`src/rtl/kypd_scan_ctrl_if.sv`:
```
// Key-event channel of the keypad scanner: valid/ready handshake plus status flags.
interface kypd_scan_ctrl_if;
  logic       key_valid;
  logic [3:0] key_code;
  logic       key_ready;
  logic       key_held;
  logic       overflow;

  modport master (output key_valid, output key_code, output key_held, output overflow,
                  input key_ready);
  modport slave  (input key_valid, input key_code, input key_held, input overflow,
                  output key_ready);
endinterface

```
`src/rtl/kypd_scan_ctrl.sv`:
```
// PmodKYPD 4x4 scanner: column drive, row sampling, sweep-level debounce and
// one-deep event holding register on a valid/ready channel.
module kypd_scan_ctrl #(
  parameter int SETTLE_CYCLES  = 100000,
  parameter int DEBOUNCE_SCANS = 4
) (
  input  logic                 clk,
  input  logic                 rst_n,
  input  logic [3:0]           row,
  output logic [3:0]           col,
  kypd_scan_ctrl_if.master     evt
);

  localparam int CW = (SETTLE_CYCLES > 2) ? $clog2(SETTLE_CYCLES) : 1;
  localparam int RW = $clog2(DEBOUNCE_SCANS + 1);
  localparam logic [CW-1:0] SETTLE_LAST = CW'(SETTLE_CYCLES - 1);
  localparam logic [RW-1:0] RUN_MAX     = RW'(DEBOUNCE_SCANS);
  // Candidate encoding: {found, code}; found=0 means no key (NONE)
  localparam logic [4:0] KEY_NONE = 5'b0_0000;

  typedef enum logic {ST_DRIVE = 1'b0, ST_SAMPLE = 1'b1} state_t;

  function automatic logic [3:0] key_map(input logic [1:0] c, input logic [1:0] r);
    logic [3:0] k;
    case ({c, r})
      4'b00_00: k = 4'h1;  4'b00_01: k = 4'h4;  4'b00_10: k = 4'h7;  4'b00_11: k = 4'h0;
      4'b01_00: k = 4'h2;  4'b01_01: k = 4'h5;  4'b01_10: k = 4'h8;  4'b01_11: k = 4'hF;
      4'b10_00: k = 4'h3;  4'b10_01: k = 4'h6;  4'b10_10: k = 4'h9;  4'b10_11: k = 4'hE;
      4'b11_00: k = 4'hA;  4'b11_01: k = 4'hB;  4'b11_10: k = 4'hC;  4'b11_11: k = 4'hD;
      default:  k = 4'h0;
    endcase
    return k;
  endfunction

  state_t          state_r, state_nxt_s;
  logic [CW-1:0]   cnt_r, cnt_nxt_s;
  logic [1:0]      col_idx_r, col_idx_nxt_s;
  logic [3:0]      col_r;
  logic [3:0]      row_meta_r, row_sync_r;
  logic [4:0]      cand_r, col_cand_s, sweep_cand_s;
  logic [4:0]      prev_cand_r, stable_r, stable_nxt_s, last_r, last_nxt_s;
  logic [RW-1:0]   run_r, run_nxt_s;
  logic            sample_s, sweep_end_s, evt_s;
  logic            valid_r, valid_nxt_s, held_r, ovf_r, ovf_nxt_s;
  logic [3:0]      code_r, code_nxt_s;

  // Two-flop synchronizer for the asynchronous row inputs
  always_ff @(posedge clk or negedge rst_n) begin
    if (!rst_n) begin
      row_meta_r <= 4'hF;
      row_sync_r <= 4'hF;
    end else begin
      row_meta_r <= row;
      row_sync_r <= row_meta_r;
    end
  end

  // Scan sequencer next-state: DRIVE for SETTLE_CYCLES, then one SAMPLE cycle
  always_comb begin
    state_nxt_s   = state_r;
    cnt_nxt_s     = cnt_r;
    col_idx_nxt_s = col_idx_r;
    sample_s      = 1'b0;
    case (state_r)
      ST_DRIVE: begin
        if (cnt_r == SETTLE_LAST) begin
          cnt_nxt_s   = {CW{1'b0}};
          state_nxt_s = ST_SAMPLE;
        end else begin
          cnt_nxt_s   = cnt_r + {{(CW-1){1'b0}}, 1'b1};
        end
      end
      ST_SAMPLE: begin
        sample_s      = 1'b1;
        col_idx_nxt_s = col_idx_r + 2'd1;
        state_nxt_s   = ST_DRIVE;
      end
      default: begin
        state_nxt_s   = ST_DRIVE;
        cnt_nxt_s     = {CW{1'b0}};
        col_idx_nxt_s = 2'd0;
      end
    endcase
  end

  // Candidate, debounce, event and holding-register next values
  always_comb begin
    col_cand_s = KEY_NONE;
    for (int r = 3; r >= 0; r--) begin
      if (!row_sync_r[r]) begin
        col_cand_s = {1'b1, key_map(col_idx_r, 2'(r))};
      end else begin
        col_cand_s = col_cand_s;
      end
    end
    // Earlier columns win; column 0 starts a fresh sweep
    if (col_idx_r == 2'd0 || !cand_r[4]) begin
      sweep_cand_s = col_cand_s;
    end else begin
      sweep_cand_s = cand_r;
    end
    sweep_end_s = sample_s && (col_idx_r == 2'd3);

    if (sweep_cand_s == prev_cand_r) begin
      run_nxt_s = (run_r == RUN_MAX) ? run_r : run_r + {{(RW-1){1'b0}}, 1'b1};
    end else begin
      run_nxt_s = {{(RW-1){1'b0}}, 1'b1};
    end
    if (sweep_end_s && (run_nxt_s >= RUN_MAX)) begin
      stable_nxt_s = sweep_cand_s;
    end else begin
      stable_nxt_s = stable_r;
    end

    evt_s = sweep_end_s && stable_nxt_s[4] && (stable_nxt_s != stable_r) &&
            (stable_nxt_s != last_r);
    if (evt_s) begin
      last_nxt_s = stable_nxt_s;
    end else if (sweep_end_s && !stable_nxt_s[4]) begin
      last_nxt_s = KEY_NONE;
    end else begin
      last_nxt_s = last_r;
    end

    valid_nxt_s = valid_r;
    code_nxt_s  = code_r;
    ovf_nxt_s   = 1'b0;
    if (evt_s) begin
      if (!valid_r || evt.key_ready) begin
        valid_nxt_s = 1'b1;
        code_nxt_s  = stable_nxt_s[3:0];
      end else begin
        ovf_nxt_s   = 1'b1;
      end
    end else if (valid_r && evt.key_ready) begin
      valid_nxt_s = 1'b0;
    end else begin
      valid_nxt_s = valid_r;
    end
  end

  // State and datapath registers
  always_ff @(posedge clk or negedge rst_n) begin
    if (!rst_n) begin
      state_r     <= ST_DRIVE;
      cnt_r       <= {CW{1'b0}};
      col_idx_r   <= 2'd0;
      col_r       <= 4'b1110;
      cand_r      <= KEY_NONE;
      prev_cand_r <= KEY_NONE;
      run_r       <= {RW{1'b0}};
      stable_r    <= KEY_NONE;
      last_r      <= KEY_NONE;
      valid_r     <= 1'b0;
      code_r      <= 4'h0;
      held_r      <= 1'b0;
      ovf_r       <= 1'b0;
    end else begin
      state_r   <= state_nxt_s;
      cnt_r     <= cnt_nxt_s;
      col_idx_r <= col_idx_nxt_s;
      col_r     <= ~(4'b0001 << col_idx_nxt_s);
      if (sample_s) begin
        cand_r <= sweep_cand_s;
      end
      if (sweep_end_s) begin
        prev_cand_r <= sweep_cand_s;
        run_r       <= run_nxt_s;
      end
      stable_r <= stable_nxt_s;
      last_r   <= last_nxt_s;
      valid_r  <= valid_nxt_s;
      code_r   <= code_nxt_s;
      held_r   <= stable_nxt_s[4];
      ovf_r    <= ovf_nxt_s;
    end
  end

  assign col           = col_r;
  assign evt.key_valid = valid_r;
  assign evt.key_code  = code_r;
  assign evt.key_held  = held_r;
  assign evt.overflow  = ovf_r;

endmodule

```
`src/flat_wrapper.sv`:
```
// flat-port wrapper written by rule: the top's interface ports become plain ports
module kypd_scan_ctrl_flat 
#(
  parameter int SETTLE_CYCLES  = 100000,
  parameter int DEBOUNCE_SCANS = 4
)
  (clk, rst_n, row, col, evt_key_valid, evt_key_code, evt_key_held, evt_overflow, evt_key_ready);
  kypd_scan_ctrl_if evt_i ();
  input  logic clk;
  input  logic rst_n;
  input  logic [3:0] row;
  output logic [3:0] col;
  output wire logic [$bits(evt_i.key_valid)-1:0] evt_key_valid;
  output wire logic [$bits(evt_i.key_code)-1:0] evt_key_code;
  output wire logic [$bits(evt_i.key_held)-1:0] evt_key_held;
  output wire logic [$bits(evt_i.overflow)-1:0] evt_overflow;
  input wire logic [$bits(evt_i.key_ready)-1:0] evt_key_ready;
  assign evt_key_valid = evt_i.key_valid;
  assign evt_key_code = evt_i.key_code;
  assign evt_key_held = evt_i.key_held;
  assign evt_overflow = evt_i.overflow;
  assign evt_i.key_ready = evt_key_ready;
  kypd_scan_ctrl #(.SETTLE_CYCLES(SETTLE_CYCLES), .DEBOUNCE_SCANS(DEBOUNCE_SCANS)) u_core (.clk(clk), .rst_n(rst_n), .row(row), .col(col), .evt(evt_i));
endmodule
```
`config.mk`:
```
export PLATFORM = ihp-sg13g2
export DESIGN_NAME = kypd_scan_ctrl_flat
export DESIGN_NICKNAME = d
export VERILOG_FILES = /design/src/rtl/kypd_scan_ctrl_if.sv /design/src/rtl/kypd_scan_ctrl.sv /design/src/flat_wrapper.sv
export SDC_FILE = /design/constraint.sdc
export NUM_CORES = 1
export LEC_CHECK = 0
export BUFFER_PORTS_ARGS = -buffer_cell sg13g2_buf_4
export CAP_MARGIN = 30
export CORE_MARGIN = 24
export CORE_UTILIZATION = 55
export DETAILED_ROUTE_END_ITERATION = 10
export GPL_ROUTABILITY_DRIVEN = 0
export PLACE_DENSITY = 0.87
export SLEW_MARGIN = 10
export SYNTH_ARGS = -nofsm -noshare
export SYNTH_HDL_FRONTEND = slang
export SYNTH_SLANG_ARGS = --single-unit
```
`constraint.sdc`:
```
create_clock -name clk -period 4.19 [get_ports clk]
set_input_delay 0.838 -clock clk [delete_from_list [all_inputs] [get_ports clk]]
set_output_delay 0.838 -clock clk [all_outputs]
set_load 0.005 [all_outputs]
```
==> results.toml, run 1 <==
[logic_synthesis]
ys_ff_latch = 61
yosysTopAreaCellShare_pct = 55.0
postSynthCellCount = 300
yosys.area.top_type = "dfrbpq_1"
postSynthAreaPerCell_sq_um = 18.1
synth_area_sq_um = 5440
syn-num-nets = 307
synth_cell_types = 31
synth_warnings = 1
synth_area_leaders = "dfrbpq_1 (55%), xnor2_1 (4.8%), xor2_1 (4.0%), mux2_1 (4.0%), o21ai_1 (4.0%)"
ys_seq_area_share_pct = 55.0

[critical_path]
cp.required_ns = 4.40
endpoint_kind = "flop"
worstPathArrival_ns = 2.66
worst-setup-path-type = "reg -> reg"
cp-start-kind = "flop"
path_max_fanout = 7

[clock_network]
root_buffer = "buf_4"
cts_tree = "built"
post_cts_resized = 0
htree_levels = 4
ctsHoldBuffers = 0
postCtsSetupBuffers = 0
clk_pin_slew_ns = 0.03
cts_buffers = 17
clkLatencyLatePin_ns = 0.32
clock-sinks = 61
clockBufferDepth = 2

[pwr]
ir_worst_vdd_mv = 2.46
power.total_mw = 1.26
power_density_nw_per_um2 = 206
p_leak_nw = 245

[global_routing]
gr-total-overflow = 0
grt.total_usage_pct = 5.47
antenna_found_initial = 0
grt_max_degree = 17
first_global_vias = 2260
grt_first_pass_wirelength_um = 13500

[layout]
nets = 350
diodes = 0
design_area_sq_um = 6110
mostFrequentLayoutCell = "dfrbpq_1"
area.growth.synth_to_final_pct = 12.3
final_cell_mix = "dfrbpq_1 (61), nor2_1 (27), inv_1 (26)"
final_cells = 344
drive_gt1_share_pct = 10.5

[floorplanning]
dieWidth_um = 147
placeableCoreArea_sq_um = 9390
num_rows = 25
start_util_pct = 57.9
tap_cells = 0
dieArea_sq_um = 21700
ioPinCount = 18
die_h_um = 147

[route]
ant_nets = 0
wirelength_um = 7980
drt-wirelength-per-cell_um = 23.2
vias = 2126
dr.pass1.iters = 4
drtIter0Drc = 123
drc = 0
vias_per_cell = 6.18

[placement]
port_buffers = 17
place_inst = 324
place_area_sq_um = 5700
hpwl_um = 6050

[timing]
fmax_ghz = 0.407
rsz0062_at_grt = "no"
fin_crit_sh_pct = 58.6
tightest_slew_ns = 0.530
finalCriticalPeriod_ns = 2.46
setup_viol = 0
drv_fanout = 1
skew_ns = 0.00338
max_slew_margin_pct = 78.9
setup_tns_ns = 0
finalHoldViolCount = 0
fin_hold_ws_ns = 0.191
slew_viol_final = 0

[status]
status = "finished, violations left"
violations = "fanout limit"

[hold_path]
hold_class = "reg -> reg"

[flow_run]
cap_violations = 0
## sequential cells by signal, indices dropped and copies added, names as in the netlist
name,cells
u_core.prev_cand_r,5
u_core.row_meta_r,4
u_core.row_sync_r,4
u_core.col,4
u_core.cnt_r,17
u_core.evt.overflow,1
u_core.state_r,1
u_core.col_idx_r,2
u_core.run_r,3
u_core.evt.key_valid,1
u_core.evt.key_code,4
u_core.stable_r,4
u_core.evt.key_held,1
u_core.cand_r,5
u_core.last_r,5
## through the flow
step | setup slack, ns | utilization (%)
finish | 1.73 | 65.0
global route | 1.50 | 65.0
CTS | 1.75 | 65.0
detailed placement | 1.75 | 60.7
global placement | 1.85 | 60.7
floorplan | 2.27 | -
## cells in the mapped netlist
cell,count
nor2_2,1
and3_1,3
mux2_1,12
buf_2,3
nand2_1,19
and2_1,4
xor2_1,15
xnor2_1,18
a221oi_1,6
nand2b_1,6
a21o_1,5
buf_1,4
nand3_1,9
or2_1,2
nor2_1,27
nor2b_1,10
and4_1,2
a21oi_1,13
mux2_2,1
buf_8,1
or4_1,1
nor3_1,6
nor4_1,4
inv_1,23
nand3b_1,3
a22oi_1,5
nand4_1,8
dfrbpq_1,61
o21ai_1,24
or3_1,2
buf_4,2
## worst max-delay path: stages, from the launching register on
cell	delay [ns]
dfrbpq_1	0.21
buf_1	0.15
buf_1	0.15
o21ai_1	0.12
a221oi_1	0.42
xnor2_1	0.19
nand4_1	0.23
nor2_2	0.11
mux2_2	0.22
o21ai_1	0.31
mux2_1	0.23
## final timing paths
path                                            from                    to  slack [ns]  cells after the start
worst max-delay path             u_core.col_idx_r[0]      u_core.last_r[3]        1.73                     10
worst min register to register  u_core.row_meta_r[0]  u_core.row_sync_r[0]        0.19                      0
max in group asynchronous                      rst_n        u_core.state_r        2.78                      4
worst max register to register   u_core.col_idx_r[0]      u_core.last_r[3]        1.73                     10
worst min-delay path            u_core.row_meta_r[0]  u_core.row_sync_r[0]        0.19                      0
min in group asynchronous                      rst_n       u_core.run_r[1]        0.70                      1
## logic make-up (layout without fill, tap and decap cells)
family	Yosys count	in the layout	share of synthesized area [%]
DFF	61	61	55.0
muxes	13	13	4.37
buffers and inverters	33	77	4.31
xor gates and xnor gates	33	33	8.81
and+or+nand+nor	107	107	17.6
AOI/OAI and AO/OA	53	53	9.94
## layout make-up
class | instances | area (sq um)
clock buffers | 17 | 392
repair buffers | 34 | 370
flip-flops and latches | 61 | 2990
fillers | 434 | 3280
clock inverters | 3 | 16.3
inverters | 23 | 125
multi-input cells | 206 | 2210
## layer usage
metal | vias up | part of all wire, % | wire, um | track usage [%]
Metal1 | 1158 | - | - | -
Metal3 | 33 | 41 | 3280 | 8.02
Metal5 | - | 0 | 0 | 0
Metal2 | 935 | 56 | 4440 | 14.6
Metal4 | 0 | 3.2 | 257 | 0.0635
## power by group
part           switching (mW)  internal (mW)  total (mW)
clock network           0.155          0.289       0.444
registers             0.00144          0.785       0.786
logic                  0.0165        0.00943      0.0260
total                   0.173           1.08        1.26
(Power assumes the default switching activity.)
==> run 2, diff against run 1 <==
--- a/config.mk
+++ b/config.mk
@@ -5,13 +5,14 @@
 export SDC_FILE = /design/constraint.sdc
 export NUM_CORES = 1
 export LEC_CHECK = 0
+export ABC_AREA = 1
 export BUFFER_PORTS_ARGS = -buffer_cell sg13g2_buf_4
 export CAP_MARGIN = 30
 export CORE_MARGIN = 24
-export CORE_UTILIZATION = 55
+export CORE_UTILIZATION = 53
 export DETAILED_ROUTE_END_ITERATION = 10
 export GPL_ROUTABILITY_DRIVEN = 0
-export PLACE_DENSITY = 0.87
+export PLACE_DENSITY = 0.88
 export SLEW_MARGIN = 10
 export SYNTH_ARGS = -nofsm -noshare
 export SYNTH_HDL_FRONTEND = slang
==> constraint.sdc (replaced) <==
create_clock -name clk -period 2.1 [get_ports clk]
set_input_delay 0.42 -clock clk [delete_from_list [all_inputs] [get_ports clk]]
set_output_delay 0.42 -clock clk [all_outputs]
set_load 0.005 [all_outputs]
==> run 2 against run 1 <==
Against the previous run:
- the run still ends with fanout limit unresolved
- synthesized cell count grew 2.7%
- non-clock buffer count grew 26
- sequential power is 100% higher
- critical path type unchanged
- largest power group unchanged
==> results.toml, run 2 <==
[critical_path]
endpoint = "u_core.last_r[1]"
path_max_fanout = 8
cp-start-kind = "flop"
endpoint_kind = "flop"
startpoint = "u_core.col_idx_r[1]"
worstPathArrival_ns = 2.30
cp.required_ns = 2.31
worstReg2RegStart = "u_core.col_idx_r[1]"
reg2reg_to = "u_core.last_r[1]"
worst-setup-path-type = "reg -> reg"
reg2reg_slack_ns = 0.02
reg2reg_depth = 17

[route]
vias = 2303
wirelength_um = 8560
drc = 0
drt-wirelength-per-cell_um = 22.3
drtIter0Drc = 203
ant_nets = 0
dr.pass1.iters = 4
vias_per_cell = 6.01

[status]
status = "finished, violations left"
violations = "fanout limit"

[layout]
area.growth.synth_to_final_pct = 19.5
diodes = 0
utilization_pct = 66.2
drive_gt1_share_pct = 19.6
top_register = "u_core.cnt_r"
mostFrequentLayoutCell = "dfrbpq_1"
largest_reg_flops = 17
final_cell_mix = "dfrbpq_1 (58), nand2_1 (55), inv_1 (37)"
nets = 389

[placement]
hpwl_um = 6070
port_buffers = 17

[clock_network]
root_buffer = "buf_4"
clkLatencyLatePin_ns = 0.33
clock-sinks = 61
cts_buffers = 17
cts_tree = "built"
clockBufferDepth = 2
ctsHoldBuffers = 0
clk_pin_slew_ns = 0.03
htree_levels = 4

[pwr]
sw_frac_of_total_pct = 14.0
pwr-share-clk_pct = 35.6
switching_power_mw = 0.351
ir_worst_vdd_mv = 5.07
p_leak_nw = 236
power_density_nw_per_um2 = 410
power.total_mw = 2.51
power_frac_seq_pct = 62.5
intPower_mw = 2.16
combPwrFrac_pct = 1.9

[flow_run]
cap_violations = 0

[timing]
tightest_slew_ns = 0.226
drv_fanout = 1
fin_crit_sh_pct = 99.2
finalCriticalPeriod_ns = 2.08
fmax_ghz = 0.480
rsz0062_at_grt = "yes"
fin_hold_ws_ns = 0.191
setup_viol = 0
max_slew_margin_pct = 91.0
finalHoldViolCount = 0
skew_ns = 0.00432
slew_viol_final = 0

[floorplanning]
die_h_um = 146
tap_cells = 0
start_util_pct = 55.4
num_rows = 25
ioPinCount = 18
dieWidth_um = 146
placeableCoreArea_sq_um = 9250
dieArea_sq_um = 21400

[logic_synthesis]
synthMuxAreaShare_pct = 0.354
synth_ff_type = "dfrbpq_1"
ys_ff_latch = 61
postSynthCellCount = 308
yosys.area_share.simple_pct = 25.9
synth_warnings = 1
synth_xor_area_share_pct = 5.38
yosys-top-cells-count = "nand2_1 (64), dfrbpq_1 (61), inv_1 (36), nor2_1 (24), nand3_1 (23)"
syn-num-nets = 315
yosysTopAreaCellShare_pct = 58.3
yosys.area.top_type = "dfrbpq_1"
postSynthAreaPerCell_sq_um = 16.7
synth_most_common_cell = "nand2_1"
synth_compound_area_share_pct = 5.13
synth_cell_types = 27
synth_area_sq_um = 5130
synth_comb_area_leader = "simple AND/OR/NAND/NOR gates"
ys_seq_area_share_pct = 58.3
synth_area_leaders = "dfrbpq_1 (58%), nand2_1 (9.1%), nand3_1 (4.1%), inv_1 (3.8%), nor2_1 (3.4%)"

[global_routing]
gr-total-overflow = 0
grt.total_usage_pct = 5.59
antenna_found_initial = 0
first_global_vias = 2243
grt_max_degree = 17
grt_first_pass_wirelength_um = 13400

[hold_path]
hold_class = "reg -> reg"
-- run 2: cell types whose count changed in the layout (fill, tap and decap cells not counted), moves of 8 or more --
| cell | delta |
|---|---|
| nand2_1 | +36 |
| buf_1 | +18 |
| nand2_2 | +14 |
| nand3_1 | +14 |
| o21ai_1 | -12 |
| inv_1 | +11 |
| mux2_1 | -11 |
| nor2b_1 | -9 |
| xor2_1 | -8 |
-- run 2: timing repair --
action,in CTS,in global routing
pin swaps,0,7
setup buffers,2,19
setup endpoints to repair,10,13
resized for setup,1,22
-- run 2: cell type report --
class	instances	area (sq um)
fill	441	3120
clock inverter	3	16.3
inverter	37	207
multi-input combinational	205	1940
clock buffer	17	392
sequential	61	2990
timing repair buffer	60	584
-- run 2: cells by family after synthesis --
kind of cell | after synthesis
simple gates | 157
compound gates | 28
mux | 1
flops | 61
buf+inv | 42
xor+xnor | 19
-- run 2: power groups by stage --
stage | combinational [mW] | sequential [mW] | clock [mW]
floorplan | 0.0169 | 1.58 | 0
global placement | 0.0439 | 1.58 | 0
detailed placement | 0.0450 | 1.58 | 0
CTS | 0.0454 | 1.57 | 0.907
global route | 0.0520 | 1.57 | 0.969
finish | 0.0474 | 1.57 | 0.894
-- run 2: metal layers --
metal   GRT usage, %  vias to the layer above  wire length (um)
Metal1             -                     1186                 -
Metal2          14.8                     1027              4820
Metal5             0                        -                27
Metal4         0.426                        4               429
Metal3          7.99                       86              3280
-- run 2: how the worst min path moves through the flow --
stage	slack, ns	endpoint	cells past startpoint	from
floorplan	0.18	u_core.row_sync_r[0]	0	u_core.row_meta_r[0]
global placement	0.19	u_core.row_sync_r[1]	0	u_core.row_meta_r[1]
detailed placement	0.18	u_core.row_sync_r[2]	0	u_core.row_meta_r[2]
CTS	0.19	u_core.row_sync_r[2]	0	u_core.row_meta_r[2]
global route	0.17	u_core.row_meta_r[3]	2	row[3]
finish	0.19	u_core.row_sync_r[2]	0	u_core.row_meta_r[2]
-- run 2: through the flow --
stage / std cells / setup slack (ns) / setup TNS [ns] / cell area [sq um]
after floorplan: 308 / 0.340 / 0 / 5130
after global placement: 342 / 0.0517 / 0 / 5480
after detailed placement: 342 / -0.0735 / -0.427 / 5480
after CTS: 364 / 0.0105 / 0 / 5920
after global routing: 383 / -0.0786 / -0.527 / 6130
final: 383 / 0.0166 / 0 / 6130
-- run 2: worst max-delay path: stages, from the launching register on --
cell,delay (ns)
dfrbpq_2,0.21
nor2_2,0.11
nor2b_2,0.11
inv_2,0.07
nand3b_1,0.14
xnor2_1,0.10
nand3_1,0.10
nor2_2,0.12
nand3_1,0.12
buf_4,0.12
o21ai_1,0.16
xnor2_1,0.13
nand3_1,0.11
buf_4,0.10
nand2_2,0.07
buf_1,0.09
nand3_1,0.07
nand2_1,0.04
==> run 3, diff against run 2 <==
--- a/config.mk
+++ b/config.mk
@@ -5,14 +5,14 @@
 export SDC_FILE = /design/constraint.sdc
 export NUM_CORES = 1
 export LEC_CHECK = 0
-export ABC_AREA = 1
 export BUFFER_PORTS_ARGS = -buffer_cell sg13g2_buf_4
 export CAP_MARGIN = 30
 export CORE_MARGIN = 24
-export CORE_UTILIZATION = 53
+export CORE_UTILIZATION = 54
 export DETAILED_ROUTE_END_ITERATION = 10
 export GPL_ROUTABILITY_DRIVEN = 0
-export PLACE_DENSITY = 0.88
+export PLACE_DENSITY = 0.89
+export SETUP_SLACK_MARGIN = 0.5
 export SLEW_MARGIN = 10
 export SYNTH_ARGS = -nofsm -noshare
 export SYNTH_HDL_FRONTEND = slang
==> run 3 against run 2 <==
Against the previous run:
- the flow still finishes with violations (fanout limit)
- sequential power about the same
- die area increased by 2.7%
- wire length increased by 11%
- first-iteration DRC count increased by 17%
==> results.toml, run 3 (same netlist as run 1, synthesis figures left out) <==
[critical_path]
reg2reg_slack_ns = 0.10
worstReg2RegStart = "u_core.col_idx_r[1]"
path_max_fanout = 6
reg2reg_to = "u_core.evt.key_code[0]"
startpoint = "u_core.col_idx_r[1]"
cp-start-kind = "flop"
reg2reg_depth = 14
worst-setup-path-type = "reg -> reg"
cp.required_ns = 2.31
endpoint_kind = "flop"
worstPathArrival_ns = 2.21

[global_routing]
grt.total_usage_pct = 5.89
grt_max_degree = 17
grt_first_pass_wirelength_um = 14600
first_global_vias = 2373
antenna_found_initial = 0
gr-total-overflow = 0

[route]
vias = 2497
dr.pass1.iters = 4
drt-wirelength-per-cell_um = 24.5
wirelength_um = 9490
drtIter0Drc = 238
ant_nets = 0
drc = 0
vias_per_cell = 6.45

[hold_path]
min_from = "u_core.row_meta_r[3]"
hold_end = "u_core.row_sync_r[3]"
hold_class = "reg -> reg"
hold_depth = 0

[timing]
skew_ns = 0.00378
drv_fanout = 1
worst_slack_ns = 0.101
rsz0062_at_grt = "yes"
setup_viol = 0
finalCriticalPeriod_ns = 2.00
finalHoldViolCount = 0
slew_viol_final = 0
max_slew_margin_pct = 87.4
tightest_slew_ns = 0.315
setup_tns_ns = 0
fmax_ghz = 0.500
fin_crit_sh_pct = 95.2

[layout]
final_cell_mix = "dfrbpq_1 (58), buf_1 (42), inv_1 (25)"
drive_gt1_share_pct = 19.9
mostFrequentLayoutCell = "dfrbpq_1"
nets = 393
largest_reg_flops = 17
area.growth.synth_to_final_pct = 21.5
diodes = 0
top_register = "u_core.cnt_r"

[clock_network]
cts_tree = "built"
cts_buffers = 17
clockBufferDepth = 2
root_buffer = "buf_4"
clk_pin_slew_ns = 0.03
ctsHoldBuffers = 0
clock-sinks = 61
htree_levels = 4
clkLatencyLatePin_ns = 0.33

[placement]
port_buffers = 17
place_worst_setup_slack_ns = 0.115
hpwl_um = 6480

[pwr]
ir_worst_vdd_mv = 9.55
p_leak_nw = 228
power_density_nw_per_um2 = 383

[floorplanning]
dieWidth_um = 148
dieArea_sq_um = 22000
die_h_um = 148
num_rows = 25
start_util_pct = 57.3
placeableCoreArea_sq_um = 9480
ioPinCount = 18
tap_cells = 0

[status]
violations = "fanout limit"
status = "finished, violations left"

[flow_run]
cap_violations = 0
-- run 3: changes by cell type in the layout (fill, tap and decap cells not counted), moves of 10 or more --
cell     delta
nand2_1    -37
nand3_1    -14
inv_1      -12
o21ai_1    +12
nand2_2    -13
mux2_1     +10
-- run 3: where the power goes --
part           switching [mW]  internal, mW
clock                   0.321         0.576
sequential            0.00364          1.57
combinational          0.0366        0.0225
total                   0.361          2.17
-- run 3: layout make-up --
| type | count | area, sq um |
|---|---|---|
| Inverter | 23 | 127 |
| Multi-Input combinational cell | 206 | 2300 |
| Clock inverter | 3 | 16.3 |
| Fill cell | 415 | 2880 |
| Sequential cell | 61 | 2990 |
| Timing Repair Buffer | 77 | 778 |
| Clock buffer | 17 | 392 |
-- run 3: worst max-delay path: stages (launching register included) --
cell and delay (ns):
dfrbpq_2 0.21, buf_8 0.09, o21ai_1 0.15, nand3_1 0.18, xnor2_1 0.14, a221oi_1 0.11
nand4_1 0.12, buf_2 0.11, nor2_2 0.07, buf_2 0.11, buf_8 0.08, and4_1 0.18
o21ai_1 0.08, buf_2 0.11, mux2_1 0.13
-- run 3: how the worst max path moves through the flow --
stage,endpoint,slack (ns),depth (start not counted)
final,u_core.evt.key_code[0],0.10,14
after global routing,u_core.last_r[2],-0.02,12
after CTS,u_core.last_r[3],0.26,12
after detailed placement,u_core.last_r[2],0.12,10
after global placement,u_core.evt.key_code[3],0.19,10
after floorplan,u_core.last_r[2],0.19,11
-- run 3: repair_timing --
action                                 CTS  global route
pin swaps                               13            10
gates resized for setup                 18            19
endpoints found under the hold margin    0             0
setup endpoints to repair               20            21
setup buffers                           19            12
-- run 3: metrics by stage --
step	hold WS (ns)	cells	power (mW)	cell area, sq um	util [%]
after floorplan	0.184	300	1.61	5450	-
after global placement	0.184	336	1.64	5800	61.1
after detailed placement	0.184	336	1.64	5800	61.1
after CTS	0.189	375	2.54	6420	67.8
after global routing	0.180	387	2.60	6600	69.6
final	0.188	387	2.53	6600	69.6
-- run 3: layer usage --
layer	global-route usage (%)	up-vias	wire, um
Metal3	8.63	132	3670
Metal1	-	1245	-
Metal2	15.6	1120	5090
Metal5	0	-	0
Metal4	0.105	0	731
